--- config.mk ---
export PLATFORM = asap7
export DESIGN_NAME = y_argmax_seq_flat
export DESIGN_NICKNAME = d
export VERILOG_FILES = /design/src/rtl/y_argmax_seq_pkg.sv /design/src/rtl/y_argmax_seq_if.sv /design/src/rtl/y_cmp_acc.sv /design/src/rtl/y_argmax_seq.sv /design/src/flat_wrapper.sv
export SDC_FILE = /design/constraint.sdc
export NUM_CORES = 1
export LEC_CHECK = 0
export ABC_AREA = 1
export BUFFER_PORTS_ARGS = -buffer_cell BUFx2_ASAP7_75t_R
export CORE_UTILIZATION = 44
export CORNER = TC
export DETAILED_ROUTE_END_ITERATION = 8
export PLACE_DENSITY = 0.65
export SYNTH_ARGS = -nofsm -noshare
export SYNTH_HDL_FRONTEND = slang
export SYNTH_SLANG_ARGS = --single-unit
--- constraint.sdc ---
# times in ps, capacitances in fF
create_clock -name clk -period 595 [get_ports clk]
set_input_delay 89.25 -clock clk [delete_from_list [all_inputs] [get_ports clk]]
set_output_delay 89.25 -clock clk [all_outputs]
set_load 2 [all_outputs]
--- src/rtl/y_argmax_seq_pkg.sv ---
// Shared constants and FSM encoding for the sequential argmax/sum block.
package y_argmax_seq_pkg;

    localparam int unsigned N    = 9;
    localparam int unsigned W    = 20;
    localparam int unsigned IDXW = 4;
    localparam int unsigned SW   = 24;

    // Most-negative W-bit value; seeds the running max so any element can win.
    localparam logic signed [W-1:0] MIN_VAL = {1'b1, {(W-1){1'b0}}};

    typedef enum logic [1:0] {
        StIdle = 2'd0,
        StScan = 2'd1,
        StDone = 2'd2
    } state_t;

endpackage

--- src/rtl/y_argmax_seq_if.sv ---
// Input set / result handshake bundle between producer, argmax block and consumer.
interface y_argmax_seq_if;
    import y_argmax_seq_pkg::*;

    logic                   in_valid;
    logic                   in_ready;
    logic [N*W-1:0]         y_flat;
    logic                   out_valid;
    logic                   out_ready;
    logic [IDXW-1:0]        max_idx;
    logic signed [W-1:0]    max_val;
    logic signed [SW-1:0]   sum_val;

    // Environment side: supplies sets and accepts results.
    modport master (
        output in_valid,
        output y_flat,
        output out_ready,
        input  in_ready,
        input  out_valid,
        input  max_idx,
        input  max_val,
        input  sum_val
    );

    // Block side.
    modport slave (
        input  in_valid,
        input  y_flat,
        input  out_ready,
        output in_ready,
        output out_valid,
        output max_idx,
        output max_val,
        output sum_val
    );

endinterface

--- src/rtl/y_cmp_acc.sv ---
// One combinational scan step: strict signed max update and sign-extended accumulate.
module y_cmp_acc
    import y_argmax_seq_pkg::*;
(
    input  logic signed [W-1:0]   elem,
    input  logic [IDXW-1:0]       cnt,
    input  logic signed [W-1:0]   run_max,
    input  logic [IDXW-1:0]       run_idx,
    input  logic signed [SW-1:0]  run_sum,
    output logic signed [W-1:0]   nxt_max,
    output logic [IDXW-1:0]       nxt_idx,
    output logic signed [SW-1:0]  nxt_sum
);

    logic signed [SW-1:0] elem_ext;

    // Strict compare keeps the earliest index on ties; sum width cannot overflow.
    always_comb begin
        nxt_max  = run_max;
        nxt_idx  = run_idx;
        elem_ext = {{(SW-W){elem[W-1]}}, elem};
        if (elem > run_max) begin
            nxt_max = elem;
            nxt_idx = cnt;
        end
        nxt_sum = run_sum + elem_ext;
    end

endmodule

--- src/rtl/y_argmax_seq.sv ---
// Captures a set of N signed elements, scans one per cycle, reports argmax and sum.
module y_argmax_seq
    import y_argmax_seq_pkg::*;
(
    input  logic          clk,
    input  logic          rst_n,
    y_argmax_seq_if.slave bus
);

    localparam logic [IDXW-1:0] LAST_IDX = IDXW'(N - 1);

    state_t               state_q, state_d;
    logic [IDXW-1:0]      cnt_q;
    logic signed [W-1:0]  elem_q [N];
    logic signed [W-1:0]  run_max_q;
    logic [IDXW-1:0]      run_idx_q;
    logic signed [SW-1:0] run_sum_q;
    logic [IDXW-1:0]      max_idx_q;
    logic signed [W-1:0]  max_val_q;
    logic signed [SW-1:0] sum_val_q;

    logic signed [W-1:0]  nxt_max;
    logic [IDXW-1:0]      nxt_idx;
    logic signed [SW-1:0] nxt_sum;
    logic                 accept;
    logic                 last_step;

    assign accept    = (state_q == StIdle) && bus.in_valid;
    assign last_step = (state_q == StScan) && (cnt_q == LAST_IDX);

    y_cmp_acc u_cmp_acc (
        .elem    (elem_q[cnt_q]),
        .cnt     (cnt_q),
        .run_max (run_max_q),
        .run_idx (run_idx_q),
        .run_sum (run_sum_q),
        .nxt_max (nxt_max),
        .nxt_idx (nxt_idx),
        .nxt_sum (nxt_sum)
    );

    // State register.
    always_ff @(posedge clk or negedge rst_n) begin
        if (!rst_n) begin
            state_q <= StIdle;
        end else begin
            state_q <= state_d;
        end
    end

    // Next-state logic.
    always_comb begin
        state_d = state_q;
        unique case (state_q)
            StIdle:  if (bus.in_valid)  state_d = StScan;
            StScan:  if (last_step)     state_d = StDone;
            StDone:  if (bus.out_ready) state_d = StIdle;
            default: state_d = StIdle;
        endcase
    end

    // Capture on acceptance, step the running values during the scan, load results at the end.
    always_ff @(posedge clk or negedge rst_n) begin
        if (!rst_n) begin
            cnt_q     <= '0;
            run_max_q <= MIN_VAL;
            run_idx_q <= '0;
            run_sum_q <= '0;
            max_idx_q <= '0;
            max_val_q <= '0;
            sum_val_q <= '0;
            for (int i = 0; i < N; i++) begin
                elem_q[i] <= '0;
            end
        end else if (accept) begin
            cnt_q     <= '0;
            run_max_q <= MIN_VAL;
            run_idx_q <= '0;
            run_sum_q <= '0;
            for (int i = 0; i < N; i++) begin
                elem_q[i] <= bus.y_flat[i*W +: W];
            end
        end else if (state_q == StScan) begin
            run_max_q <= nxt_max;
            run_idx_q <= nxt_idx;
            run_sum_q <= nxt_sum;
            if (last_step) begin
                cnt_q     <= '0;
                max_idx_q <= nxt_idx;
                max_val_q <= nxt_max;
                sum_val_q <= nxt_sum;
            end else begin
                cnt_q <= cnt_q + IDXW'(1);
            end
        end
    end

    assign bus.in_ready  = (state_q == StIdle);
    assign bus.out_valid = (state_q == StDone);
    assign bus.max_idx   = max_idx_q;
    assign bus.max_val   = max_val_q;
    assign bus.sum_val   = sum_val_q;

endmodule

--- src/flat_wrapper.sv ---
// flat-port wrapper written by rule: the top's interface ports become plain ports
module y_argmax_seq_flat import y_argmax_seq_pkg::*;
  (clk, rst_n, bus_in_valid, bus_y_flat, bus_out_ready, bus_in_ready, bus_out_valid, bus_max_idx, bus_max_val, bus_sum_val);
  y_argmax_seq_if bus_i ();
  input  logic clk;
  input  logic rst_n;
  input wire logic [$bits(bus_i.in_valid)-1:0] bus_in_valid;
  input wire logic [$bits(bus_i.y_flat)-1:0] bus_y_flat;
  input wire logic [$bits(bus_i.out_ready)-1:0] bus_out_ready;
  output wire logic [$bits(bus_i.in_ready)-1:0] bus_in_ready;
  output wire logic [$bits(bus_i.out_valid)-1:0] bus_out_valid;
  output wire logic [$bits(bus_i.max_idx)-1:0] bus_max_idx;
  output wire logic [$bits(bus_i.max_val)-1:0] bus_max_val;
  output wire logic [$bits(bus_i.sum_val)-1:0] bus_sum_val;
  assign bus_i.in_valid = bus_in_valid;
  assign bus_i.y_flat = bus_y_flat;
  assign bus_i.out_ready = bus_out_ready;
  assign bus_in_ready = bus_i.in_ready;
  assign bus_out_valid = bus_i.out_valid;
  assign bus_max_idx = bus_i.max_idx;
  assign bus_max_val = bus_i.max_val;
  assign bus_sum_val = bus_i.sum_val;
  y_argmax_seq u_core (.clk(clk), .rst_n(rst_n), .bus(bus_i));
endmodule
==> results.toml <==
[run_status]
status = "complete, no violations"

[die]
num_rows = 87
die_y_um = 25.7
start_util_pct = 44.4
die-area_um2 = 658
die_x_um = 25.7
coreArea_um2 = 554
num_io_pins = 234

[timing]
post-route-min-period_ps = 576
clock_skew_ps = 9.80
fin_tns_setup_ps = 0
achievable-frequency_mhz = 1740
layout_setup_ws_ps = 19.2
timing.hold.ws_ps = 6.44
worst_pin_slew_ps = 287
relSlewSlack_pct = 10.4
rsz0062_at_grt = "false"
slew_viol_final = 0
fin_crit_sh_pct = 96.8
finalSetupViolCount = 0
hold_viol = 0

[grt]
grt_pass1_wl_um = 8840
grt_pass1_vias = 15518
grt_usage_pct = 10.5
grt.overflow.total = 0
grt_max_degree = 178

[critical_path]
cp.required_ps = 658
critPathCaptureType = "flip-flop"
worstSetupPathType = "flip-flop to flip-flop"
setup.worst_path.start = "u_core.cnt_q[0]"
cp_slowest_cell = "DFFASRHQNx1"
path_cells = "BUFx8 > AND2x2 > AOI211x1 > NOR2x1 > INVx1 > AOI21x1 > XOR2x2 > NOR2x1 > NAND2x2 > INVx2 > NAND2x2 > NOR2x2 > AOI21x1 > OAI21x1 > BUFx3 > NAND2x1 > NAND2x1 > OAI21x1"
worstPathMaxFanout = 75
cp_top_family = "simple AND/OR/NAND/NOR gates"
rrSetupSlack_ps = 19
reg2reg_from = "u_core.cnt_q[0]"
critPathArrivalTime_ps = 639
critical_path_depth = 18
r2r-end = "u_core.run_idx_q[1]"
start_kind = "flip-flop"
max_stage_delay_ps = 78
path_buf_inv = 4
reg2regPathDepth = 18
endpoint = "u_core.run_idx_q[1]"

[placed_design]
hpwl_um = 4280
place_ws_ps = 36.0
gp_congestion = 0.584
portBuffers = 233

[final_layout]
final_cell_mix = "306 x NOR2x1, 282 x DFFASRHQNx1, 282 x TIEHIx1"
final_common_cell = "NOR2x1"
insertedDiodeCount = 0
finalNetCount = 2429
fill_cells = 2943
layout-drive-gt1-share_pct = 22.1
area_delta_synth_final_pct = 15.2

[detailed_routing]
drtIter0Drc = 382
drt-pass1-iter-count = 4
via_per_inst = 7.01
route.detailed.drc = 0
postRouteAntennaNets = 0
drt-total-wl_um = 5790
wl_per_cell_um = 2.38
vias = 17048

[yosys]
syn_avg_cell_area_um2 = 0.138
synthCells = 1777
ys_types = 34
ys_ff_latch = 282
synth_warnings = 1
syn_area_um2 = 246
synth_seq_area_share_pct = 43.4

[cts]
path_clk_slew_ps = 17
cts_tree = "built"
clk_path_buf_depth = 3
clkLatencyLatePin_ps = 90
numCtsBuffers = 18
htreeDepth = 1
cts.sinks = 282
root_buffer = "BUFx8"

[job]
max_cap_violations = 0

[hold_path]
hp-class = "input pin to async pin"
## cell families after synthesis
logic type	after synthesis	synth area share, %
adder cells (fa/ha/maj)	4	0.213
other	1	0.0178
buffers and inverters	284	6.90
AND/OR/NAND/NOR	573	21.6
flip-flops	282	43.4
XOR/XNOR	64	4.17
AO/OA/AOI/OAI	569	23.7
## registers in the layout, summed over array words and instances, names as in the netlist
signal              cells
u_core.run_max_q       20
u_core.bus.max_idx      4
u_core.bus.sum_val     24
u_core.state_q          2
u_core.bus.max_val     20
u_core.cnt_q            4
u_core.elem_q         180
u_core.run_idx_q        4
u_core.run_sum_q       24
## cells in the mapped netlist, drive strengths merged
library cell / number / share of area (%)
AND2: 45 / 1.6
AND3: 3 / 0.11
AND4: 2 / 0.083
AO21: 277 / 9.8
AO22: 4 / 0.21
AO32: 11 / 0.52
AOI21: 163 / 7.7
AOI211: 2 / 0.14
BUF: 104 / 3.6
DFFASRHQN: 282 / 43
INV: 180 / 3.2
MAJ: 4 / 0.21
NAND2: 191 / 7.9
NAND3: 1 / 0.065
NOR2: 310 / 11
OA21: 21 / 0.87
OAI21: 87 / 4.1
OAI22: 4 / 0.24
OR2: 5 / 0.18
OR3: 14 / 0.50
OR4: 2 / 0.083
TIEHI: 1 / 0.018
XNOR2: 6 / 0.39
XOR2: 58 / 3.8
## layout make-up
| cell class | count | area, µm² | area share, % |
|---|---|---|---|
| sequential | 282 | 107 | 37.7 |
| clock inverter | 7 | 0.802 | 0.283 |
| clock buffer | 25 | 6.53 | 2.30 |
| tie | 282 | 12.3 | 4.35 |
| inverter | 180 | 8.02 | 2.83 |
| multi-input combinational | 1210 | 122 | 43.1 |
| tap | 174 | 5.07 | 1.79 |
| timing repair buffer | 271 | 21.6 | 7.62 |
## per-stage QoR
step | instances | area (µm²) | utilization (%)
after floorplan | 2058 | 258 | -
after global placement | 2397 | 276 | 49.7
after detailed placement | 2397 | 276 | 49.7
after CTS | 2429 | 283 | 51.0
after global routing | 2431 | 283 | 51.1
final | 2431 | 283 | 51.1
## routing by layer
layer / share of wire, % / wire [µm] / GRT usage (%) / up-vias
M6: 0 / 0 / 0 / 0
M2: 40 / 2320 / 26.6 / 9560
M5: 2.5 / 142 / 1.68 / 0
M4: 9.6 / 555 / 2.35 / 130
M1: - / - / - / 6341
M3: 48 / 2770 / 20.6 / 1017
M7: 0 / 0 / 0 / -
## repair_timing
action / in CTS / in global routing
resized for setup: 0 / 1
setup buffers: 0 / 1
setup endpoints to repair: 0 / 2
hold buffers: 0 / 0
## worst min path at each step
| stage | start | to | slack (ps) |
|---|---|---|---|
| after floorplan | u_core.run_sum_q[10] | u_core.run_sum_q[10] | 56 |
| after global placement | u_core.run_sum_q[10] | u_core.run_sum_q[10] | 58 |
| after detailed placement | u_core.run_sum_q[10] | u_core.run_sum_q[10] | 58 |
| after CTS | bus_y_flat[14] | u_core.elem_q[174] | 15 |
| after global routing | rst_n | u_core.run_max_q[2] | 3 |
| final | rst_n | u_core.run_max_q[2] | 6 |
Power is left out: the tool's default activity adds up to more than one toggle a clock period on the data nets, which glitch-free logic cannot reach.
